Note: the PDK is modified. The flow below ran on IHP SG13G2 with a modified .lib file, in which the cells' delays, pin capacitances and power were randomly rescaled. The results are therefore not those of the original IHP SG13G2. The other PDK files (.lef, .gds, wire RC) are unchanged.

[config.mk]
export PLATFORM = ihp-sg13g2
export DESIGN_NAME = jk_cmd_seq
export DESIGN_NICKNAME = d
export VERILOG_FILES = /design/src/rtl/jk_cmd_seq.sv
export SDC_FILE = /design/constraint.sdc
export NUM_CORES = 1
export LEC_CHECK = 0
export BUFFER_PORTS_ARGS = -buffer_cell sg13g2_buf_2
export CAP_MARGIN = 20
export CELL_PAD_IN_SITES_DETAIL_PLACEMENT = 1
export CELL_PAD_IN_SITES_GLOBAL_PLACEMENT = 1
export CORE_MARGIN = 20
export CORE_UTILIZATION = 54
export CTS_BUF_LIST = sg13g2_buf_4 sg13g2_buf_8 sg13g2_buf_16
export DETAILED_ROUTE_END_ITERATION = 8
export LIB_FILES = /design/modified/sg13g2_stdcell_typ_1p20V_25C.lib
export PLACE_DENSITY = 0.91
export SLEW_MARGIN = 20
export SYNTH_ARGS = -nofsm -noshare
export SYNTH_HDL_FRONTEND = slang
export SYNTH_SLANG_ARGS = --single-unit
[constraint.sdc]
create_clock -name i_clk -period 1.35 [get_ports i_clk]
set_input_delay 0.0675 -clock i_clk [delete_from_list [all_inputs] [get_ports i_clk]]
set_output_delay 0.0675 -clock i_clk [all_outputs]
set_load 0.05 [all_outputs]
[src/rtl/jk_cmd_seq.sv]
// rtl/jk_cmd_seq.sv - command sequencer driving the J/K/EN inputs of an FFJK flip-flop
//
// Buffers {op, rep} commands in a DEPTH-entry FIFO and plays each one onto
// registered J/K/EN for exactly rep+1 clock cycles, back-to-back while the
// FIFO holds further commands.
//
// Optional feature macro: JK_SEQ_CHECK_EN adds an expected-Q model of the
// downstream flip-flop and a sticky mismatch flag.
//
// Ports:
//   i_clk        clock, all state changes on the rising edge
//   i_reset      asynchronous active-high reset, clears all state
//   i_cmd_valid  command present
//   o_cmd_ready  FIFO can accept (occupancy < DEPTH)
//   i_cmd_op     00 HOLD, 01 RESET, 10 SET, 11 TOGGLE
//   i_cmd_rep    command drives EN for i_cmd_rep+1 cycles
//   o_j/o_k/o_en registered drive to the flip-flop
//   o_busy       running a command or FIFO non-empty
//   i_q_fb       flip-flop Q feedback            (JK_SEQ_CHECK_EN only)
//   o_mismatch   sticky expected-Q check failure (JK_SEQ_CHECK_EN only)

module jk_cmd_seq #(
    parameter int DEPTH = 4,
    parameter int CNT_W = 4
) (
    input  logic             i_clk,
    input  logic             i_reset,
    input  logic             i_cmd_valid,
    output logic             o_cmd_ready,
    input  logic [1:0]       i_cmd_op,
    input  logic [CNT_W-1:0] i_cmd_rep,
    output logic             o_j,
    output logic             o_k,
    output logic             o_en,
    output logic             o_busy
`ifdef JK_SEQ_CHECK_EN
    ,
    input  logic             i_q_fb,
    output logic             o_mismatch
`endif
);

    localparam int AW = (DEPTH > 1) ? $clog2(DEPTH) : 1;
    localparam int EW = 2 + CNT_W;

    localparam logic [AW-1:0]    PTR_ONE = 1;
    localparam logic [AW:0]      CNT_ONE = 1;
    localparam logic [CNT_W-1:0] REM_ONE = 1;

    localparam logic [0:0] S_IDLE = 1'b0;
    localparam logic [0:0] S_RUN  = 1'b1;

    logic [EW-1:0]    r_mem [DEPTH];
    logic [AW-1:0]    r_wr_ptr;
    logic [AW-1:0]    r_rd_ptr;
    logic [AW:0]      r_count;
    logic [0:0]       r_state;
    logic [CNT_W-1:0] r_rem;
    logic             r_j;
    logic             r_k;
    logic             r_en;

    logic             w_full;
    logic             w_empty;
    logic             w_push;
    logic             w_pop;
    logic [EW-1:0]    w_head;

    // DEPTH is a power of two and occupancy never exceeds it, so the MSB of
    // the count alone flags a full FIFO.
    assign w_full  = r_count[AW];
    assign w_empty = (r_count == '0);
    assign w_head  = r_mem[r_rd_ptr];

    // Both decisions use pre-edge occupancy: a full FIFO refuses a push even
    // while popping, and an entry written this edge is not popped until the next.
    assign w_push = i_cmd_valid && !w_full;
    assign w_pop  = !w_empty && ((r_state == S_IDLE) || (r_rem == '0));

    assign o_cmd_ready = !w_full;
    assign o_busy      = (r_state == S_RUN) || !w_empty;
    assign o_j         = r_j;
    assign o_k         = r_k;
    assign o_en        = r_en;

    // Storage needs no reset: entries are only read once written.
    always_ff @(posedge i_clk) begin
        if (w_push) begin
            r_mem[r_wr_ptr] <= {i_cmd_op, i_cmd_rep};
        end
    end

    always_ff @(posedge i_clk or posedge i_reset) begin
        if (i_reset) begin
            r_wr_ptr <= '0;
            r_rd_ptr <= '0;
            r_count  <= '0;
        end else begin
            if (w_push) begin
                r_wr_ptr <= r_wr_ptr + PTR_ONE;
            end
            if (w_pop) begin
                r_rd_ptr <= r_rd_ptr + PTR_ONE;
            end
            case ({w_push, w_pop})
                2'b10:   r_count <= r_count + CNT_ONE;
                2'b01:   r_count <= r_count - CNT_ONE;
                default: r_count <= r_count;
            endcase
        end
    end

    // Op bits map directly onto the pins: J = op[1], K = op[0].
    always_ff @(posedge i_clk or posedge i_reset) begin
        if (i_reset) begin
            r_state <= S_IDLE;
            r_rem   <= '0;
            r_j     <= 1'b0;
            r_k     <= 1'b0;
            r_en    <= 1'b0;
        end else if (w_pop) begin
            r_state <= S_RUN;
            r_rem   <= w_head[CNT_W-1:0];
            r_j     <= w_head[EW-1];
            r_k     <= w_head[EW-2];
            r_en    <= 1'b1;
        end else if (r_state == S_RUN) begin
            if (r_rem != '0) begin
                r_rem <= r_rem - REM_ONE;
            end else begin
                r_state <= S_IDLE;
                r_j     <= 1'b0;
                r_k     <= 1'b0;
                r_en    <= 1'b0;
            end
        end
    end

`ifdef JK_SEQ_CHECK_EN
    logic r_exp_q;
    logic r_exp_valid;
    logic r_mismatch;

    assign o_mismatch = r_mismatch;

    // Mirrors the flip-flop: it samples the same registered J/K/EN on the
    // same edge, so pre-edge r_exp_q is directly comparable to i_q_fb.
    always_ff @(posedge i_clk or posedge i_reset) begin
        if (i_reset) begin
            r_exp_q     <= 1'b0;
            r_exp_valid <= 1'b0;
            r_mismatch  <= 1'b0;
        end else begin
            if (r_exp_valid && (i_q_fb != r_exp_q)) begin
                r_mismatch <= 1'b1;
            end
            if (r_en) begin
                case ({r_j, r_k})
                    2'b01: begin
                        r_exp_q     <= 1'b0;
                        r_exp_valid <= 1'b1;
                    end
                    2'b10: begin
                        r_exp_q     <= 1'b1;
                        r_exp_valid <= 1'b1;
                    end
                    2'b11:   r_exp_q <= ~r_exp_q;
                    default: r_exp_q <= r_exp_q;
                endcase
            end
        end
    end
`endif

endmodule

[ihp-sg13g2_excerpts/config.mk]
# Some lines of ihp-sg13g2/config.mk
# A value set with ?= is a default, which the design's own settings replace.
export DONT_USE_CELLS += \
sg13g2_lgcp_1 \
sg13g2_sighold \
sg13g2_slgcp_1 \
sg13g2_dfrbp_2
export CORE_MARGIN ?= 17.5
export PLACE_DENSITY ?= 0.65
export MIN_ROUTING_LAYER    ?= Metal2
export MAX_ROUTING_LAYER    ?= Metal5
[ihp-sg13g2_excerpts/tech.lef]
# Some lines of ihp-sg13g2/lef/sg13g2_tech.lef
LAYER Metal2
  TYPE ROUTING ;
  DIRECTION VERTICAL ;
  PITCH 0.48 ;
  WIDTH 0.20 ;
END Metal2
LAYER Metal3
  TYPE ROUTING ;
  DIRECTION HORIZONTAL ;
  PITCH 0.42 ;
  WIDTH 0.20 ;
END Metal3
LAYER Metal4
  TYPE ROUTING ;
  DIRECTION VERTICAL ;
  PITCH 0.48 ;
  WIDTH 0.20 ;
END Metal4
LAYER Metal5
  TYPE ROUTING ;
  DIRECTION HORIZONTAL ;
  PITCH 0.42 ;
  WIDTH 0.20 ;
END Metal5
# Some lines of ihp-sg13g2/lef/sg13g2_stdcell.lef
SITE CoreSite
  CLASS CORE ;
  SIZE 0.48 BY 3.78 ;
END CoreSite
[ihp-sg13g2_excerpts/setRC.tcl]
# Some lines of ihp-sg13g2/setRC.tcl
# Resistance in kohm and capacitance in pF, per um of wire. Final timing uses extracted values instead.
set_layer_rc -layer Metal2 -resistance 2.53519E-03 -capacitance 1.69121E-04
set_layer_rc -layer Metal3 -resistance 1.54329E-03 -capacitance 1.82832E-04
set_layer_rc -layer Metal4 -resistance 6.31424E-04 -capacitance 1.66454E-04
set_layer_rc -layer Metal5 -resistance 6.84051E-04 -capacitance 8.57431E-05
set_wire_rc -signal -resistance 2.07259E-03 -capacitance 1.73072E-04
set_wire_rc -clock -resistance 2.48603E-03 -capacitance 1.44812E-04
[ihp-sg13g2_excerpts/modified/cells.lib]
/* Modified .lib (not the original IHP SG13G2 values) */
/* Excerpt of the modified library that the flow read. It holds, for a selection of cell families,
   the type with the most instances after synthesis of run 1. It also covers part of the worst setup
   path after synthesis of run 1. Some of that path's arcs have their delay table, with only the
   index points near the path's slews and loads. The other tables are samples, cut to their first
   index points. Everything else is left out. */
/* /design/modified/sg13g2_stdcell_typ_1p20V_25C.lib (modified) */
library (sg13g2_stdcell_typ_1p20V_25C) {
  delay_model : table_lookup;
  capacitive_load_unit (1,pf);
  leakage_power_unit : "1pW";
  time_unit : "1ns";
  voltage_unit : "1V";
  nom_voltage : 1.2;
  power_lut_template (POWER_7x7ds1) {
    variable_1 : input_transition_time;
    variable_2 : total_output_net_capacitance;
  }
  lu_table_template (TIMING_DELAY_7x7ds1) {
    variable_1 : input_net_transition;
    variable_2 : total_output_net_capacitance;
  }
  power_lut_template (passive_POWER_7x1ds1) {
    variable_1 : input_transition_time;
  }
  cell (sg13g2_a21oi_1) {
    area : 9.072;
    cell_leakage_power : 109.898;
    pin (Y) {
      direction : "output";
      function : "!((A1*A2)+B1)";
      max_capacitance : 0.3;
      timing () {
        related_pin : "A1";
        timing_sense : negative_unate;
        timing_type : combinational;
        cell_rise (TIMING_DELAY_7x7ds1) {
          index_1 ("0.0966, 0.174");
          index_2 ("0.001, 0.0234");
          values ( \
            "0.0595712, 0.173153", \
            "0.071124, 0.195531" \
          );
        }
      }
    }
    pin (A1) {
      direction : "input";
      capacitance : 0.0036167;
      rise_capacitance : 0.0035831;
      fall_capacitance : 0.0036503;
    }
    pin (A2) {
      direction : "input";
      capacitance : 0.00365939;
      rise_capacitance : 0.00371498;
      fall_capacitance : 0.00360379;
    }
    pin (B1) {
      direction : "input";
      capacitance : 0.00345395;
      rise_capacitance : 0.00353856;
      fall_capacitance : 0.00336935;
    }
  }
  cell (sg13g2_and3_1) {
    area : 12.7008;
    cell_leakage_power : 111.463;
    pin (X) {
      direction : "output";
      function : "(A*B*C)";
      max_capacitance : 0.3;
      timing () {
        related_pin : "A";
        timing_sense : positive_unate;
        timing_type : combinational;
        cell_rise (TIMING_DELAY_7x7ds1) {
          index_1 ("0.0186, 0.0966, 0.174");
          index_2 ("0.001, 0.0234");
          values ( \
            "0.0881024, 0.162198", \
            "0.119266, 0.193862", \
            "0.141952, 0.218052" \
          );
        }
      }
    }
    pin (A) {
      direction : "input";
      capacitance : 0.00362608;
      rise_capacitance : 0.0036159;
      fall_capacitance : 0.00363625;
    }
    pin (B) {
      direction : "input";
      capacitance : 0.00359561;
      rise_capacitance : 0.00365584;
      fall_capacitance : 0.00353537;
    }
    pin (C) {
      direction : "input";
      capacitance : 0.00360715;
      rise_capacitance : 0.00368455;
      fall_capacitance : 0.00352974;
    }
  }
  cell (sg13g2_buf_1) {
    area : 7.2576;
    cell_leakage_power : 56.2617;
    pin (X) {
      direction : "output";
      function : "A";
      max_capacitance : 0.3;
      timing () {
        related_pin : "A";
        timing_sense : positive_unate;
        timing_type : combinational;
        cell_rise (TIMING_DELAY_7x7ds1) {
          index_1 ("0.0186, 0.0966, 0.174");
          index_2 ("0.001, 0.0234");
          values ( \
            "0.0412517, 0.0957114", \
            "0.0688687, 0.123859", \
            "0.086144, 0.141747" \
          );
        }
      }
    }
    pin (A) {
      direction : "input";
      capacitance : 0.00321401;
      rise_capacitance : 0.00325568;
      fall_capacitance : 0.00317235;
    }
  }
  cell (sg13g2_dfrbpq_1) {
    area : 48.9888;
    cell_leakage_power : 382.887;
    pin (Q) {
      direction : "output";
      function : "IQ";
      max_capacitance : 0.3;
      timing () {
        related_pin : "CLK";
        timing_sense : non_unate;
        timing_type : rising_edge;
        cell_fall (TIMING_DELAY_7x7ds1) {
          index_1 ("0.0186, 0.0966");
          index_2 ("0.039, 0.0648");
          values ( \
            "0.248606, 0.306876", \
            "0.287235, 0.345475" \
          );
        }
      }
    }
    pin (CLK) {
      direction : "input";
      capacitance : 0.00382216;
      rise_capacitance : 0.0040977;
      fall_capacitance : 0.00350069;
      internal_power () {
        rise_power (passive_POWER_7x1ds1) {
          index_1 ("0.0186, 0.0966");
          values ( \
            "0.00662808, 0.0063963" \
          );
        }
      }
    }
    pin (D) {
      direction : "input";
      capacitance : 0.00195908;
      rise_capacitance : 0.00194515;
      fall_capacitance : 0.00197301;
    }
    pin (RESET_B) {
      direction : "input";
      capacitance : 0.00701959;
      rise_capacitance : 0.00703329;
      fall_capacitance : 0.00700816;
    }
    ff (IQ,IQN) {
      clear : "RESET_B'";
      clocked_on : "CLK";
      next_state : "D";
    }
  }
  cell (sg13g2_inv_1) {
    area : 5.4432;
    cell_leakage_power : 48.5125;
    pin (Y) {
      direction : "output";
      function : "!(A)";
      max_capacitance : 0.3;
      timing () {
        related_pin : "A";
        timing_sense : negative_unate;
        timing_type : combinational;
        cell_fall (TIMING_DELAY_7x7ds1) {
          index_1 ("0.174, 0.3294");
          index_2 ("0.039, 0.0648");
          values ( \
            "0.115741, 0.153316", \
            "0.153375, 0.198977" \
          );
        }
      }
    }
    pin (A) {
      direction : "input";
      capacitance : 0.00344094;
      rise_capacitance : 0.00350304;
      fall_capacitance : 0.00337885;
    }
  }
  cell (sg13g2_mux2_1) {
    area : 18.144;
    cell_leakage_power : 224.168;
    pin (X) {
      direction : "output";
      function : "(!S*A0)+(S*A1)";
      max_capacitance : 0.3;
      timing () {
        related_pin : "A0";
        timing_sense : positive_unate;
        timing_type : combinational;
        cell_rise (TIMING_DELAY_7x7ds1) {
          index_1 ("0.0186, 0.0966, 0.174");
          index_2 ("0.001, 0.0234, 0.039");
          values ( \
            "0.0482127, 0.0913093, 0.118398", \
            "0.0698852, 0.113185, 0.140333", \
            "0.0846331, 0.128478, 0.155713" \
          );
        }
      }
      internal_power () {
        related_pin : "S";
        rise_power (POWER_7x7ds1) {
          index_1 ("0.0186, 0.0966, 0.174");
          index_2 ("0.001, 0.0234");
          values ( \
            "0.00490146, 0.00510698", \
            "0.00485213, 0.00504723", \
            "0.00483528, 0.00499215" \
          );
        }
      }
    }
    pin (A0) {
      direction : "input";
      capacitance : 0.00336447;
      rise_capacitance : 0.00341584;
      fall_capacitance : 0.00331308;
    }
    pin (A1) {
      direction : "input";
      capacitance : 0.00349038;
      rise_capacitance : 0.00354155;
      fall_capacitance : 0.00343921;
    }
    pin (S) {
      direction : "input";
      capacitance : 0.00611088;
      rise_capacitance : 0.00616687;
      fall_capacitance : 0.00605488;
    }
  }
  cell (sg13g2_nand2_1) {
    area : 7.2576;
    cell_leakage_power : 43.0602;
    pin (Y) {
      direction : "output";
      function : "!(A*B)";
      max_capacitance : 0.3;
      timing () {
        related_pin : "A";
        timing_sense : negative_unate;
        timing_type : combinational;
        cell_rise (TIMING_DELAY_7x7ds1) {
          index_1 ("0.0186, 0.0966, 0.174");
          index_2 ("0.001, 0.0234");
          values ( \
            "0.0179472, 0.0686196", \
            "0.0345274, 0.102315", \
            "0.0428016, 0.129013" \
          );
        }
      }
      internal_power () {
        related_pin : "B";
        rise_power (POWER_7x7ds1) {
          index_1 ("0.0186, 0.0966");
          index_2 ("0.001, 0.0234");
          values ( \
            "0.00107416, 0.00115541", \
            "0.000990158, 0.00108045" \
          );
        }
      }
    }
    pin (A) {
      direction : "input";
      capacitance : 0.00352083;
      rise_capacitance : 0.00357172;
      fall_capacitance : 0.00346995;
    }
    pin (B) {
      direction : "input";
      capacitance : 0.00363331;
      rise_capacitance : 0.00377716;
      fall_capacitance : 0.00348944;
    }
  }
  cell (sg13g2_nor2_1) {
    area : 7.2576;
    cell_leakage_power : 77.1189;
    pin (Y) {
      direction : "output";
      function : "!(A+B)";
      max_capacitance : 0.3;
    }
    pin (A) {
      direction : "input";
      capacitance : 0.00419614;
      rise_capacitance : 0.00415681;
      fall_capacitance : 0.00423547;
    }
    pin (B) {
      direction : "input";
      capacitance : 0.0040283;
      rise_capacitance : 0.00413002;
      fall_capacitance : 0.00392657;
    }
  }
  cell (sg13g2_nor4_1) {
    area : 10.8864;
    pin (Y) {
      direction : "output";
      function : "!(A+B+C+D)";
      max_capacitance : 0.3;
      timing () {
        related_pin : "B";
        timing_sense : negative_unate;
        timing_type : combinational;
        cell_rise (TIMING_DELAY_7x7ds1) {
          index_1 ("0.0966, 0.174");
          index_2 ("0.001, 0.0234");
          values ( \
            "0.122431, 0.363696", \
            "0.137515, 0.3826" \
          );
        }
      }
    }
    pin (A) {
      direction : "input";
      capacitance : 0.00412171;
      rise_capacitance : 0.00407431;
      fall_capacitance : 0.0041691;
    }
    pin (B) {
      direction : "input";
      capacitance : 0.00414414;
      rise_capacitance : 0.00413154;
      fall_capacitance : 0.00415673;
    }
    pin (C) {
      direction : "input";
      capacitance : 0.00410182;
      rise_capacitance : 0.00412091;
      fall_capacitance : 0.0040827;
    }
    pin (D) {
      direction : "input";
      capacitance : 0.00390897;
      rise_capacitance : 0.00403575;
      fall_capacitance : 0.00378221;
    }
  }
  cell (sg13g2_o21ai_1) {
    area : 9.072;
    cell_leakage_power : 115.242;
    pin (Y) {
      direction : "output";
      function : "!((A1+A2)*B1)";
      max_capacitance : 0.3;
      timing () {
        related_pin : "A1";
        timing_sense : negative_unate;
        timing_type : combinational;
        cell_rise (TIMING_DELAY_7x7ds1) {
          index_1 ("0.0186, 0.0966, 0.174");
          index_2 ("0.001, 0.0234");
          values ( \
            "0.0594889, 0.199028", \
            "0.08486, 0.227868", \
            "0.101357, 0.252551" \
          );
        }
      }
    }
    pin (A1) {
      direction : "input";
      capacitance : 0.00333783;
      rise_capacitance : 0.00342954;
      fall_capacitance : 0.00324613;
    }
    pin (A2) {
      direction : "input";
      capacitance : 0.00330719;
      rise_capacitance : 0.00349226;
      fall_capacitance : 0.00312212;
    }
    pin (B1) {
      direction : "input";
      capacitance : 0.00317753;
      rise_capacitance : 0.00326662;
      fall_capacitance : 0.00308844;
    }
  }
  cell (sg13g2_or3_1) {
    area : 12.7008;
    pin (X) {
      direction : "output";
      function : "(A+B+C)";
      max_capacitance : 0.3;
      timing () {
        related_pin : "C";
        timing_sense : positive_unate;
        timing_type : combinational;
        cell_rise (TIMING_DELAY_7x7ds1) {
          index_1 ("0.0186, 0.0966");
          index_2 ("0.001, 0.0234");
          values ( \
            "0.0580914, 0.126198", \
            "0.0954266, 0.164458" \
          );
        }
      }
    }
    pin (A) {
      direction : "input";
      capacitance : 0.00332061;
      rise_capacitance : 0.00333416;
      fall_capacitance : 0.00330708;
    }
    pin (B) {
      direction : "input";
      capacitance : 0.00323537;
      rise_capacitance : 0.00328241;
      fall_capacitance : 0.00318833;
    }
    pin (C) {
      direction : "input";
      capacitance : 0.00307594;
      rise_capacitance : 0.00319922;
      fall_capacitance : 0.00295268;
    }
  }
  cell (sg13g2_or4_2) {
    area : 16.3296;
    cell_leakage_power : 136.068;
    pin (X) {
      direction : "output";
      function : "(A+B+C+D)";
      max_capacitance : 0.6;
    }
    pin (A) {
      direction : "input";
      capacitance : 0.00328694;
      rise_capacitance : 0.00330061;
      fall_capacitance : 0.00327325;
    }
    pin (B) {
      direction : "input";
      capacitance : 0.00319377;
      rise_capacitance : 0.00323487;
      fall_capacitance : 0.00315267;
    }
    pin (C) {
      direction : "input";
      capacitance : 0.00315328;
      rise_capacitance : 0.00321564;
      fall_capacitance : 0.00309092;
    }
    pin (D) {
      direction : "input";
      capacitance : 0.00304392;
      rise_capacitance : 0.00317848;
      fall_capacitance : 0.00290936;
    }
  }
  cell (sg13g2_tiehi) {
    area : 7.2576;
    cell_leakage_power : 38.9043;
    pin (L_HI) {
      direction : "output";
      function : "1";
    }
  }
  cell (sg13g2_xnor2_1) {
    area : 14.5152;
    cell_leakage_power : 101.279;
    pin (Y) {
      direction : "output";
      function : "!(A^B)";
      max_capacitance : 0.3;
      timing () {
        related_pin : "A";
        timing_sense : non_unate;
        timing_type : combinational;
        cell_rise (TIMING_DELAY_7x7ds1) {
          index_1 ("0.0186, 0.0966");
          index_2 ("0.001, 0.0234, 0.039");
          values ( \
            "0.0320937, 0.109985, 0.163045", \
            "0.0483433, 0.128964, 0.182239" \
          );
        }
      }
    }
    pin (A) {
      direction : "input";
      capacitance : 0.00545314;
      rise_capacitance : 0.00548533;
      fall_capacitance : 0.00542094;
    }
    pin (B) {
      direction : "input";
      capacitance : 0.00493566;
      rise_capacitance : 0.00495632;
      fall_capacitance : 0.004915;
    }
  }
}
# results with the modified .lib
The excerpt's cells in the synthesized netlist of run 1
{ "synth_cells_by_type": {"columns": ["cell_type", "n", "total_area_um2"], "rows": [
  ["dfrbpq_1", 39, 1910.6],
  ["mux2_1", 24, 435.5],
  ["nand2_1", 9, 65.3],
  ["inv_1", 8, 43.5],
  ["a21oi_1", 7, 63.5],
  ["o21ai_1", 7, 63.5],
  ["xnor2_1", 4, 58.1],
  ["nor2_1", 4, 29.0],
  ["and3_1", 2, 25.4],
  ["buf_1", 2, 14.5],
  ["or4_2", 1, 16.3],
  ["or3_1", 1, 12.7],
  ["nor4_1", 1, 10.9],
  ["tiehi", 1, 7.3],
  ["types not in the excerpt (16)", 30, 527.9],
  ["all cells", 140, 3284.0]
]} }

Worst setup path after synthesis of run 1, arc by arc
OpenSTA, ideal clock, no wires.
{ "synth_path_start": {"path_type": "reg2reg", "launch_clock_arrival_ns": 0.0000} }
{ "synth_path_arcs": {"columns": ["cell_type", "arc", "edge_in_out", "input_slew_ns", "fanout", "load_pF", "arc_delay_ns"], "rows": [
  ["dfrbpq_1", "CLK->Q", "rise->fall", 0.0000, 9, 0.0396, 0.2407],
  ["nor4_1", "B->Y", "fall->rise", 0.1294, 4, 0.0141, 0.2709],
  ["inv_1", "A->Y", "rise->fall", 0.2657, 2, 0.0536, 0.1620],
  ["a21oi_1", "A1->Y", "fall->rise", 0.1249, 1, 0.0032, 0.0753],
  ["or3_1", "C->X", "rise->rise", 0.0464, 1, 0.0020, 0.0743]
]} }
{ "synth_capture": {"arrival_time_ns": 0.8232, "required_ns": 1.2313, "setup_slack_ns": 0.4081} }

# results with the modified .lib
==> qor_table.md, run 1 <==
| Parameter | Reported |
| --- | --- |
| Root buffer selected by CTS | sg13g2_buf_4 |
| Combinational group share of total power | 0.294 |
| Proportion of synthesized area in mux cells | 0.2022 |
| DP HPWL | 4075 µm |
| Pin count of the biggest net entering global routing | 9 |
| Fraction of layout cells with a size suffix above 1 | 0.1765 |
| Post-CTS setup buffer count | 0 |
| Run status | complete, no violations |
| Worst endpoint required time | 1.28 ns |
| Number of standard-cell rows in the floorplan | 19 |
| Cell internal power dissipation | 2.004 mW |
| Via count of the first global-routing pass | 1285 |
| Unrepaired setup endpoints after global routing | false |
| Crit path kind | reg2out |
| Synth Area per Inst | 23.46 µm² |
| Upper clock frequency limit | 897.2 MHz |
| Number of gates given a new drive strength after cts | 0 |
| Yosys warning count | 1 |
| XOR/XNOR Fraction of Synth Area | 0.02652 |
| Deepest level of the CTS H-tree | 3 |
| Overall die area | 13920 µm² |
| Post-route total power | 3.202 mW |
| Sum of routed wire length over all layers | 5374 µm |
| GPL Wtd Cong | 0.4827 |
| Critical Path Sink Type | primary output |
| GRT Resource Usage Total | 0.05802 |
| Most common library cell in the layout ignoring fill and taps | sg13g2_dfrbpq_1 |
| Crit path max fanout | 6 |
| DR WL Metal4 | 128 µm |
| Final worst slack | 0.2354 ns |
| Critical path arrival | 1.05 ns |
| Compound-Gate Fraction of Synth Area | 0.06904 |
| Chip Height | 118.0 µm |
| Layout Nets | 197 |
| Clock edge transition at the registers on the reported setup and hold paths | 0.04 ns |
| Violation count after the first detailed-routing iteration | 48 |
| Sink count of the clock tree | 39 |
| Initial core utilization | 0.5880 |
| Number of endpoints with negative hold slack in the final report | 0 |
| Area growth from synthesis to layout | 12.98% |
| Total Negative Setup Slacks | 0 ns |
| Relative slew margins | 0.8394 |
| Sequential share of power | 0.538 |
| Cell area reported after detailed placement | 3574 µm² |
| Synthesized flop and latch total | 39 |
| Clock latency of the later-clocked register in the worst-skew pair | 0.20 ns |
| Finished layout cell area | 3710 µm² |
| Number of buffers inserted during clock tree synthesis | 9 |
| Most used cells in the layout excluding fill and tap cells | sg13g2_dfrbpq_1, sg13g2_mux2_1, sg13g2_tiehi, sg13g2_buf_2 |
| Distinct cells, synth | 30 |
| Leakage component of the power | 82.91 nW |
| Count of antenna-violating nets left after detailed routing | 0 |
| Clock network fraction of design power | 0.169 |
| Antenna Diode Count | 0 |
| Core Area | 5585 µm² |
| Drt pass-1 iters | 4 |
| Sequential area share after synthesis | 0.5818 |
| CTS tree | built |
| Setup violators final | 0 |
| Switching part of the total | 0.3740 |
| Slew at the pin closest to its max-slew limit | 0.4026 ns |
| Wire length of the first global-routing pass | 8697 µm |
| Maximum capacitance violations | 0 |
| Number of buffers added on ports | 13 |
| Wire length per cell | 28.74 µm |
| Via-to-Cell Ratio | 6.503 |
| Well Taps | 0 |
| Sort of element at the start of the critical path | flip-flop |
| Dominant combinational cell family by area after synthesis | multiplexers |
| Cell area after synthesis | 3284 µm² |
| Count of pins on the block boundary | 14 |
| Minimum setup slack after placement | 0.3262 ns |
| Routed length on Metal3 | 2299 µm |
| Worst Clk Skew | 0.005636 ns |
| Classification of the worst-slack hold path | in2reg |
| Largest buffer count on any clock path | 2 |
| Post-Synthesis Cells | 140 |
| Synth Flop Type | sg13g2_dfrbpq_1 |
| Final critical delay including setup and external delays | 1.115 ns |
| Pins over their fanout limit | 0 |
| P_sw | 1.197 mW |
| Number of antenna violations at the first check in global routing | 0 |
| DRC violations left | 0 |
| Max-slew violation count | 0 |
| Vias post-DR | 1216 |
| Width of the die | 118.0 µm |
| Count of fill cells added during filler insertion | 322 |
| Post-route Metal2 wirelength | 2945 µm |
| Peak VDD IR | 0.006731 V |
| Top routing layer in use | Metal4 |
| Power per standard cell area | 862.9 nW/µm² |
| Fraction of the cycle the final worst path needs | 0.8256 |
| Congestion Overflow GR | 0 |
| Share of synthesized cell area in and, or, nand and nor gates | 0.09779 |
| Post-CTS Hold Buffers | 0 |
==> worst paths after layout <==
kind / endpoint / slack [ns] / depth (start not counted) / from
max in group asynchronous: o_k / 0.84 / 3 / i_reset
max: o_busy / 0.24 / 3 / r_count[2]
min reg2reg: r_mem[1][0] / 0.28 / 1 / r_mem[1][0]
min in group asynchronous: r_state / 0.19 / 2 / i_reset
min: r_mem[2][0] / 0.03 / 2 / i_cmd_rep[0]
max reg2reg: r_count[1] / 0.29 / 4 / r_rem[0]
==> power groups by stage <==
stage | sequential, mW | combinational, mW | clock (mW)
floorplan | 1.65 | 0.703 | 0
global placement | 1.71 | 0.873 | 0
detailed placement | 1.74 | 0.926 | 0
CTS | 1.73 | 0.943 | 0.553
global route | 1.77 | 1.04 | 0.590
finish | 1.72 | 0.940 | 0.539
==> flip-flops by register name, indices dropped and copies added, names as in the netlist <==
register,count
r_mem,24
r_rem,4
r_count,3
r_rd_ptr,2
r_wr_ptr,2
o_en,1
o_j,1
o_k,1
r_state,1
==> synthesized netlist by cell type, types with 2 or more instances <==
master | number | area, µm²
sg13g2_o21ai_1 | 7 | 63.50
sg13g2_nor2_1 | 4 | 29.03
sg13g2_and3_1 | 2 | 25.40
sg13g2_xor2_1 | 2 | 29.03
sg13g2_a22oi_1 | 2 | 21.70
sg13g2_nor3_2 | 3 | 48.99
sg13g2_a21o_1 | 5 | 63.50
sg13g2_inv_1 | 8 | 43.55
sg13g2_dfrbpq_1 | 39 | 1911
sg13g2_buf_1 | 2 | 14.52
sg13g2_nor2_2 | 2 | 21.77
sg13g2_nand2_1 | 9 | 65.32
sg13g2_mux2_1 | 24 | 435.5
sg13g2_mux4_1 | 6 | 228.6
sg13g2_xnor2_1 | 4 | 58.06
sg13g2_a21oi_1 | 7 | 63.50
==> logic make-up (layout without fill, tap and decap cells) <==
| family | after synthesis | count (layout) |
|---|---|---|
| DFF | 39 | 39 |
| AOI/OAI and AO/OA | 22 | 22 |
| other | 1 | 24 |
| muxes | 30 | 30 |
| and+or+nand+nor | 31 | 31 |
| xor gates and xnor gates | 6 | 6 |
| buffers and inverters | 11 | 35 |
==> layer usage <==
metal	vias to the layer above	GRT usage
Metal5	-	0
Metal4	0	0
Metal3	24	0.08575
Metal2	586	0.1553
Metal1	606	-
==> area by class of cell <==
class,instances,area (µm²),share of cell area
flip-flops and latches,39,1911,0.5149
multi-input cells,89,1299,0.3501
tie cells,24,174.2,0.04694
repair buffers,17,147.0,0.03961
clock buffers,9,130.6,0.03521
inverters,8,43.55,0.01174
clock inverters,1,5.443,0.001467
==> stage by stage <==
stage | hold WS [ns] | std cells | utilization
4_1_cts | 0.02779 | 187 | 0.6644
2_1_floorplan | 0.1632 | 163 | -
6_report | 0.03333 | 187 | 0.6644
3_3_place_gp | 0.2344 | 177 | 0.6400
5_1_grt | 0.02336 | 187 | 0.6644
3_5_place_dp | 0.2354 | 177 | 0.6400
==> worst max-delay path: stages, from the launching register on <==
cell	delay [ns]
sg13g2_dfrbpq_1	0.26
sg13g2_nor4_1	0.38
sg13g2_inv_1	0.08
sg13g2_buf_2	0.13
Power figures use the tool's default switching activity.
==> run 2, diff against run 1 <==
--- a/config.mk
+++ b/config.mk
@@ -5,16 +5,17 @@
 export SDC_FILE = /design/constraint.sdc
 export NUM_CORES = 1
 export LEC_CHECK = 0
+export ABC_AREA = 1
 export BUFFER_PORTS_ARGS = -buffer_cell sg13g2_buf_2
 export CAP_MARGIN = 20
 export CELL_PAD_IN_SITES_DETAIL_PLACEMENT = 1
 export CELL_PAD_IN_SITES_GLOBAL_PLACEMENT = 1
 export CORE_MARGIN = 20
-export CORE_UTILIZATION = 54
+export CORE_UTILIZATION = 42
 export CTS_BUF_LIST = sg13g2_buf_4 sg13g2_buf_8 sg13g2_buf_16
 export DETAILED_ROUTE_END_ITERATION = 8
 export LIB_FILES = /design/modified/sg13g2_stdcell_typ_1p20V_25C.lib
-export PLACE_DENSITY = 0.91
+export PLACE_DENSITY = 0.8
 export SLEW_MARGIN = 20
 export SYNTH_ARGS = -nofsm -noshare
 export SYNTH_HDL_FRONTEND = slang
==> constraint.sdc (replaced) <==
create_clock -name i_clk -period 1 [get_ports i_clk]
set_input_delay 0.05 -clock i_clk [delete_from_list [all_inputs] [get_ports i_clk]]
set_output_delay 0.05 -clock i_clk [all_outputs]
set_load 0.05 [all_outputs]
# results with the modified .lib
==> run 2 against run 1 <==
Final cell count increased by 43%. Clock skew down 0.0021 ns. Sequential share of layout area fell by 2.0 points. Sequential cell count is the same. Critical path depth is 1 higher. Die area is 21% higher. Largest power group unchanged. Routed wire length grew 5.2%. Register-to-register slack lost 0.14 ns.
==> qor_table.md, run 2 <==
| Parameter | Reported | vs previous |
| --- | --- | --- |
| Final worst slack | 0.1121 ns | -0.1233 ns |
| Drt pass-1 iters | 4 | unchanged |
| Synthesized flop and latch total | 39 | unchanged |
| Final cell count without fillers | 268 | +43% |
| Largest buffer count on any clock path | 2 | unchanged |
| Beginning of the worst hold path | i_cmd_valid |  |
| CTS tree | built |  |
| Hold path depth | 3 | +1 |
| Sort of element at the start of the critical path | flip-flop |  |
| Final Util | 0.4974 | -0.1670 |
| Destination of the worst register-to-register timing path | r_mem[0][2] |  |
| Number of endpoints with negative hold slack in the final report | 0 | unchanged |
| Slew at the pin closest to its max-slew limit | 0.2050 ns | -0.1975 ns |
| Wire length of the first global-routing pass | 9079 µm | +4.4% |
| Unrepaired setup endpoints after global routing | false |  |
| Pins over their fanout limit | 0 | unchanged |
| DP HPWL | 4286 µm | +5.2% |
| Crit path max fanout | 3 | -3 |
| Via-to-Cell Ratio | 5.466 | -16% |
| Final critical delay including setup and external delays | 0.8879 ns |  |
| Fraction of layout cells with a size suffix above 1 | 0.1493 | -0.02722 |
| DRC violations left | 0 | unchanged |
| Worst Hold Path EP | r_wr_ptr[0] |  |
| Max-slew violation count | 0 | unchanged |
| Register-to-Register Setup Slack | 0.15 ns | -0.14 ns |
| Most used cells in the layout excluding fill and tap cells | sg13g2_nand2_1, sg13g2_dfrbpq_1, sg13g2_o21ai_1, sg13g2_inv_1, sg13g2_tiehi |  |
| Setup violators final | 0 | unchanged |
| Worst flop-to-flop path startpoint | r_count[2] |  |
| Antenna Diode Count | 0 | unchanged |
| Largest register by flop count | r_mem |  |
| GRT Resource Usage Total | 0.04844 | -0.009580 |
| Total Negative Setup Slacks | 0 ns | unchanged |
| Initial core utilization | 0.4369 | -0.1512 |
| Relative slew margins | 0.9182 | +0.07878 |
| Count of antenna-violating nets left after detailed routing | 0 | unchanged |
| Worst Clk Skew | 0.003578 ns | -0.002057 ns |
| Largest area contributor in the synthesized netlist | sg13g2_dfrbpq_1 |  |
| Overall die area | 16860 µm² | +21% |
| Core Area | 7762 µm² | +39% |
| Leading post-synthesis cells by cell area | sg13g2_dfrbpq_1, sg13g2_nand2_1, sg13g2_o21ai_1 |  |
| Cell area reported after detailed placement | 3703 µm² | +3.6% |
| Chip Height | 129.9 µm | +10% |
| Power per standard cell area | 1155 nW/µm² | +34% |
| Largest registers | r_mem: 24 flops, r_rem: 4 flops, r_count: 3 flops |  |
| Via count of the first global-routing pass | 1516 | +18% |
| Critical path arrival | 0.84 ns | -0.21 ns |
| Minimum setup slack after placement | 0.09884 ns | -0.2274 ns |
| Critical Path Max Stage Delay | 0.21 ns | -0.17 ns |
| Area growth from synthesis to layout | 13.86% |  |
| Run status | complete, no violations |  |
| Sink count of the clock tree | 39 | unchanged |
| Leakage component of the power | 157.5 nW | +90% |
| Sequential area share after synthesis | 0.5634 | -0.01837 |
| Crit path kind | reg2out |  |
| Number of cells on the worst reg-to-reg path | 6 | +2 |
| Number of buffers added on ports | 13 | unchanged |
| Ordered cell list for the critical path | nor2_2, nand2_2, or2_1, buf_2 |  |
| Sequential standard cell area | 1911 µm² | unchanged |
| Well Taps | 0 | unchanged |
| Clock edge transition at the registers on the reported setup and hold paths | 0.04 ns | about the same |
| Most common library cells after synthesis | sg13g2_nand2_1, sg13g2_dfrbpq_1, sg13g2_o21ai_1 |  |
| Sum of routed wire length over all layers | 5655 µm | +5.2% |
| Root buffer selected by CTS | sg13g2_buf_4 |  |
| Width of the die | 129.9 µm | +10% |
| Upper clock frequency limit | 1126 MHz |  |
| Critical Path Sink Type | primary output |  |
| Number of standard-cell rows in the floorplan | 23 | +4 |
| Congestion Overflow GR | 0 | unchanged |
| Vias post-DR | 1465 | +20% |
| Worst path buffer plus inverter count | 1 | -1 |
| Kind of cell adding the most delay to the critical path | simple AND/OR/NAND/NOR gates |  |
| Share of the synthesized area in the top cell type | 0.5634 | -0.01837 |
| Post-Synthesis Cells | 216 | +54% |
| Cell area after synthesis | 3391 µm² | +3.3% |
| Classification of the worst-slack hold path | in2reg |  |
| Number of placed cells counting well taps | 255 | +44% |
| Area taken by multi-input logic gates | 1234 µm² | -5.0% |
| GPL Wtd Cong | 0.4943 | +2.4% |
| Wire length per cell | 21.10 µm | -27% |
| Slowest cell on the critical path | sg13g2_dfrbpq_1 |  |
| Peak VDD IR | 0.006430 V | -4.5% |
| Count of fill cells added during filler insertion | 560 | +74% |
| Number of flip-flops in the largest register | 24 | unchanged |
| Top-count cell post-synth | sg13g2_nand2_1 |  |
| Number of gates given a new drive strength after cts | 0 | unchanged |
| Maximum capacitance violations | 0 | unchanged |
| Worst endpoint required time | 0.95 ns | -0.33 ns |
| Most common library cell in the layout ignoring fill and taps | sg13g2_nand2_1 |  |
| Fraction of the cycle the final worst path needs | 0.8879 |  |
| Layout Nets | 278 | +41% |
| Count of pins on the block boundary | 14 | unchanged |
| Synth Area per Inst | 15.70 µm² | -33% |
| Pin count of the biggest net entering global routing | 9 | unchanged |
| Finished layout cell area | 3861 µm² | +4.1% |
| Worst-case hold slack | 0.02027 ns | -0.01306 ns |
| Violation count after the first detailed-routing iteration | 54 | +13% |
| Clock latency of the later-clocked register in the worst-skew pair | 0.20 ns | about the same |
| Distinct cells, synth | 21 | -30% |
| Number of buffers inserted during clock tree synthesis | 9 | unchanged |
| Post-route total power | 4.458 mW | +39% |
| Number of antenna violations at the first check in global routing | 0 | unchanged |
| Synth Flop Type | sg13g2_dfrbpq_1 |  |
| Deepest level of the CTS H-tree | 3 | unchanged |
| Yosys warning count | 1 | unchanged |
[run 2: cell types whose count changed after synthesis, sizes merged, moves of 9 or more]
cell and delta:
nand2 +47, o21ai +30, mux2 -24, inv +23, nand3 +13, nand2b +9
[run 2: cell type report]
type | count | share of cell area
flip-flops and latches | 39 | 0.4948
tie cells | 24 | 0.04511
clock buffers | 9 | 0.03383
repair buffers | 25 | 0.05968
clock inverters | 1 | 0.001410
multi-input cells | 139 | 0.3195
inverters | 31 | 0.04558
[run 2: cells by family (layout without fill, tap and decap cells)]
family	after synthesis	in the layout	synth area share
AOI/OAI and AO/OA	47	47	0.1284
xor gates and xnor gates	6	6	0.02568
buffers and inverters	37	66	0.07063
DFF	39	39	0.5634
other	1	24	0.002140
and+or+nand+nor	86	86	0.2097
[run 2: worst min-delay path, stage by stage]
cell and delay, ns:
sg13g2_buf_2 0.05, sg13g2_nand2_2 0.05, sg13g2_xnor2_1 0.04
[run 2: repair_timing]
item                                    4_1_cts  5_1_grt
setup buffers                                 0        3
hold buffers                                  0        0
endpoints found under the setup margin        0        2
[run 2: worst max-delay path by stage]
stage / slack, ns / cells after the start / to / startpoint
CTS: 0.07 / 4 / o_busy / r_count[0]
floorplan: 0.09 / 5 / o_en / r_count[0]
detailed placement: 0.1 / 6 / r_mem[0][1] / r_count[2]
global route: 0.03 / 4 / o_busy / r_count[0]
global placement: 0.14 / 6 / r_mem[0][3] / r_count[2]
finish: 0.11 / 4 / o_busy / r_count[0]
[run 2: metal layers]
metal	vias up	GRT usage	routed length, µm
Metal3	16	0.07205	2402
Metal5	-	0	13
Metal4	2	0	141
Metal2	655	0.1293	3098
Metal1	792	-	-
[run 2: where the power goes]
group	switching, mW	internal [mW]
Combinational	1.09	0.421
Sequential	0.344	1.86
Clock	0.434	0.311
Total	1.87	2.59
==> run 3, diff against run 2 <==
==> constraint.sdc (replaced) <==
create_clock -name i_clk -period 1 [get_ports i_clk]
set_input_delay 0.2 -clock i_clk [delete_from_list [all_inputs] [get_ports i_clk]]
set_output_delay 0.2 -clock i_clk [all_outputs]
set_load 0.05 [all_outputs]
# results with the modified .lib
==> run 3 against run 2 <==
Global-route usage grew 0.083 points. Total power increased by 0.36%. Clock skew about the same. Sequential cell count did not move. Routed wire length rose by 0.48%. Clock power is 0.8% lower. Via count rose by 2.0%. Fmax shrank 10%. Register-to-register slack lost 0.06 ns. Critical path depth stayed put. Highest routed layer is now Metal4.
==> qor_table.md, run 3 (synthesized netlist as in run 2, its figures left out) <==
| Parameter | Reported | vs previous |
| --- | --- | --- |
| Cell internal power dissipation | 2.598 mW | +0.31% |
| Vias post-DR | 1494 | +2.0% |
| Setup violators final | 0 | unchanged |
| Fraction of layout cells with a size suffix above 1 | 0.1486 | -0.0007030 |
| Power per standard cell area | 1137 nW/µm² | -1.5% |
| Sequential share of power | 0.491 | -0.003 |
| GRT Resource Usage Total | 0.04927 | +0.0008301 |
| Fraction of the cycle the final worst path needs | 0.9898 | +0.1019 |
| Initial core utilization | 0.4369 | unchanged |
| Post-CTS Hold Buffers | 0 | unchanged |
| Peak VDD IR | 0.006780 V | +5.4% |
| Combinational group share of total power | 0.344 | +0.005 |
| Violation count after the first detailed-routing iteration | 65 | +20% |
| Final Util | 0.5070 | +0.009584 |
| Width of the die | 129.9 µm | unchanged |
| Clock edge transition at the registers on the reported setup and hold paths | 0.04 ns | about the same |
| Global-route Metal4 utilization | 0 | unchanged |
| Most used cells in the layout excluding fill and tap cells | sg13g2_nand2_1, sg13g2_o21ai_1, sg13g2_dfrbpq_1, sg13g2_inv_1, sg13g2_tiehi |  |
| Via-to-Cell Ratio | 5.413 | -0.98% |
| Sink count of the clock tree | 39 | unchanged |
| Most common library cell in the layout ignoring fill and taps | sg13g2_nand2_1 |  |
| Leakage component of the power | 155.0 nW | -1.6% |
| P_sw | 1.875 mW | +0.43% |
| Relative slew margins | 0.9250 | +0.006782 |
| Worst Clk Skew | 0.003177 ns | -0.0004011 ns |
| Total Negative Setup Slacks | 0 ns | unchanged |
| Final worst slack | 0.01017 ns | -0.1019 ns |
| Number of buffers added on ports | 13 | unchanged |
| GPL Wtd Cong | 0.4923 | -0.40% |
| Worst endpoint required time | 0.80 ns | -0.15 ns |
| Layout Nets | 286 | +2.9% |
| Classification of the worst-slack hold path | in2reg |  |
| CTS tree | built |  |
| Run status | complete, no violations |  |
| Maximum capacitance violations | 0 | unchanged |
| Pin count of the biggest net entering global routing | 9 | unchanged |
| Number of standard-cell rows in the floorplan | 23 | unchanged |
| Crit path kind | reg2out |  |
| Count of antenna-violating nets left after detailed routing | 0 | unchanged |
| Pins over their fanout limit | 0 | unchanged |
| Clock network fraction of design power | 0.165 | -0.002 |
| Number of endpoints with negative hold slack in the final report | 0 | unchanged |
| Largest register by flop count | r_mem |  |
| Via count of the first global-routing pass | 1560 | +2.9% |
| Wire length of the first global-routing pass | 9273 µm | +2.1% |
| Metal3 layer usage reported by global route | 0.07266 | +0.0006175 |
| Register-to-Register Setup Slack | 0.09 ns | -0.06 ns |
| Critical Path Sink Type | primary output |  |
| Wire length per cell | 20.59 µm | -2.4% |
| Count of pins on the block boundary | 14 | unchanged |
| Root buffer selected by CTS | sg13g2_buf_4 |  |
| Overall die area | 16860 µm² | unchanged |
| Switching part of the total | 0.4192 | about the same |
| Sum of routed wire length over all layers | 5682 µm | +0.48% |
| DP HPWL | 4309 µm | +0.55% |
| Deepest level of the CTS H-tree | 3 | unchanged |
| Area growth from synthesis to layout | 16.05% |  |
| Max-slew violation count | 0 | unchanged |
| Clock latency of the later-clocked register in the worst-skew pair | 0.20 ns | about the same |
| Well Taps | 0 | unchanged |
| Final critical delay including setup and external delays | 0.9898 ns | +0.1019 ns |
| Crit. Startpoint | r_count[1] |  |
| Upper clock frequency limit | 1010 MHz | -10% |
| Critical path arrival | 0.79 ns | -0.05 ns |
| Post-route Metal2 wirelength | 3144 µm | +1.5% |
| Drt pass-1 iters | 4 | unchanged |
| Antenna Diode Count | 0 | unchanged |
| Minimum setup slack after placement | 0.1206 ns | +0.02171 ns |
| Number of cells on the worst reg-to-reg path | 7 | +1 |
| Destination of the worst register-to-register timing path | o_j |  |
| Busiest layer in global routing | Metal2 |  |
| Number of buffers inserted during clock tree synthesis | 9 | unchanged |
| Core Area | 7762 µm² | unchanged |
| Largest registers | r_mem: 24 flops, r_rem: 4 flops, r_count: 3 flops |  |
| Worst setup path end | o_busy |  |
| Global routing usage on Metal2 | 0.1323 | +0.003045 |
| Worst-case hold slack | 0.1696 ns | +0.1493 ns |
| Crit path max fanout | 3 | unchanged |
| DR WL Metal4 | 45 µm | -68% |
| Slew at the pin closest to its max-slew limit | 0.1880 ns | -0.01700 ns |
| Worst flop-to-flop path startpoint | r_count[1] |  |
| Unrepaired setup endpoints after global routing | true |  |
| Number of antenna violations at the first check in global routing | 0 | unchanged |
| Number of flip-flops in the largest register | 24 | unchanged |
| Sort of element at the start of the critical path | flip-flop |  |
| DRC violations left | 0 | unchanged |
| Chip Height | 129.9 µm | unchanged |
| Routed length on Metal3 | 2492 µm | +3.7% |
| Congestion Overflow GR | 0 | unchanged |
| Largest buffer count on any clock path | 2 | unchanged |
[run 3: cell types whose count changed in the layout (fill, tap and decap cells not counted)]
| cell | previous run | this run |
|---|---|---|
| sg13g2_dfrbpq_1 | 39 | 37 |
| sg13g2_buf_8 | 1 | 2 |
| sg13g2_buf_1 | 9 | 18 |
| sg13g2_buf_2 | 14 | 12 |
| sg13g2_dfrbpq_2 | 0 | 2 |
[run 3: worst max-delay path, cell delays in order (launching register included)]
cell	delay [ns]
sg13g2_dfrbpq_2	0.21
sg13g2_nor2_2	0.07
sg13g2_nand2_2	0.07
sg13g2_or2_1	0.15
sg13g2_buf_8	0.09
[run 3: through the flow]
step	std cells	instance area (µm²)	total power [mW]
6_report	276	3935	4.474
5_1_grt	276	3935	4.844
4_1_cts	271	3890	4.498
3_5_place_dp	259	3730	3.711
3_3_place_gp	259	3730	3.634
2_1_floorplan	239	3558	3.246
[run 3: final cells by class]
class / count / area, µm²
Fill cell: 554 / 3827
Sequential cell: 39 / 1914
Multi-Input combinational cell: 139 / 1234
Timing Repair Buffer: 33 / 301.2
Inverter: 31 / 176.0
Tie cell: 24 / 174.2
Clock buffer: 9 / 130.6
Clock inverter: 1 / 5.443
[run 3: routing by layer]
metal   vias to the layer above  part of all wire
Metal3                       10              0.44
Metal2                      668              0.55
Metal1                      816                 -
Metal4                        0            0.0079
Metal5                        -                 0
[run 3: repair_timing]
item                                    4_1_cts  5_1_grt
setup buffers                                 2        5
endpoints found under the setup margin        1        1
hold endpoints to repair                      0        0
pin swaps                                     2        3
gates resized for setup                       3        1
[run 3: how the worst min path moves through the flow]
stage / start / endpoint / depth (start not counted)
floorplan: r_mem[1][1] / r_mem[1][1] / 2
global placement: r_mem[3][1] / r_mem[3][1] / 2
detailed placement: r_mem[3][1] / r_mem[3][1] / 2
CTS: i_cmd_valid / r_wr_ptr[0] / 3
global route: i_cmd_valid / r_wr_ptr[0] / 3
finish: i_cmd_valid / r_wr_ptr[0] / 3
[run 3: power by group through the flow]
stage / Sequential [mW] / Combinational, mW / Clock [mW]
after floorplan: 2.19 / 1.05 / 0
after global placement: 2.20 / 1.43 / 0
after detailed placement: 2.21 / 1.50 / 0
after CTS: 2.21 / 1.52 / 0.769
after global routing: 2.25 / 1.77 / 0.823
final: 2.20 / 1.54 / 0.739
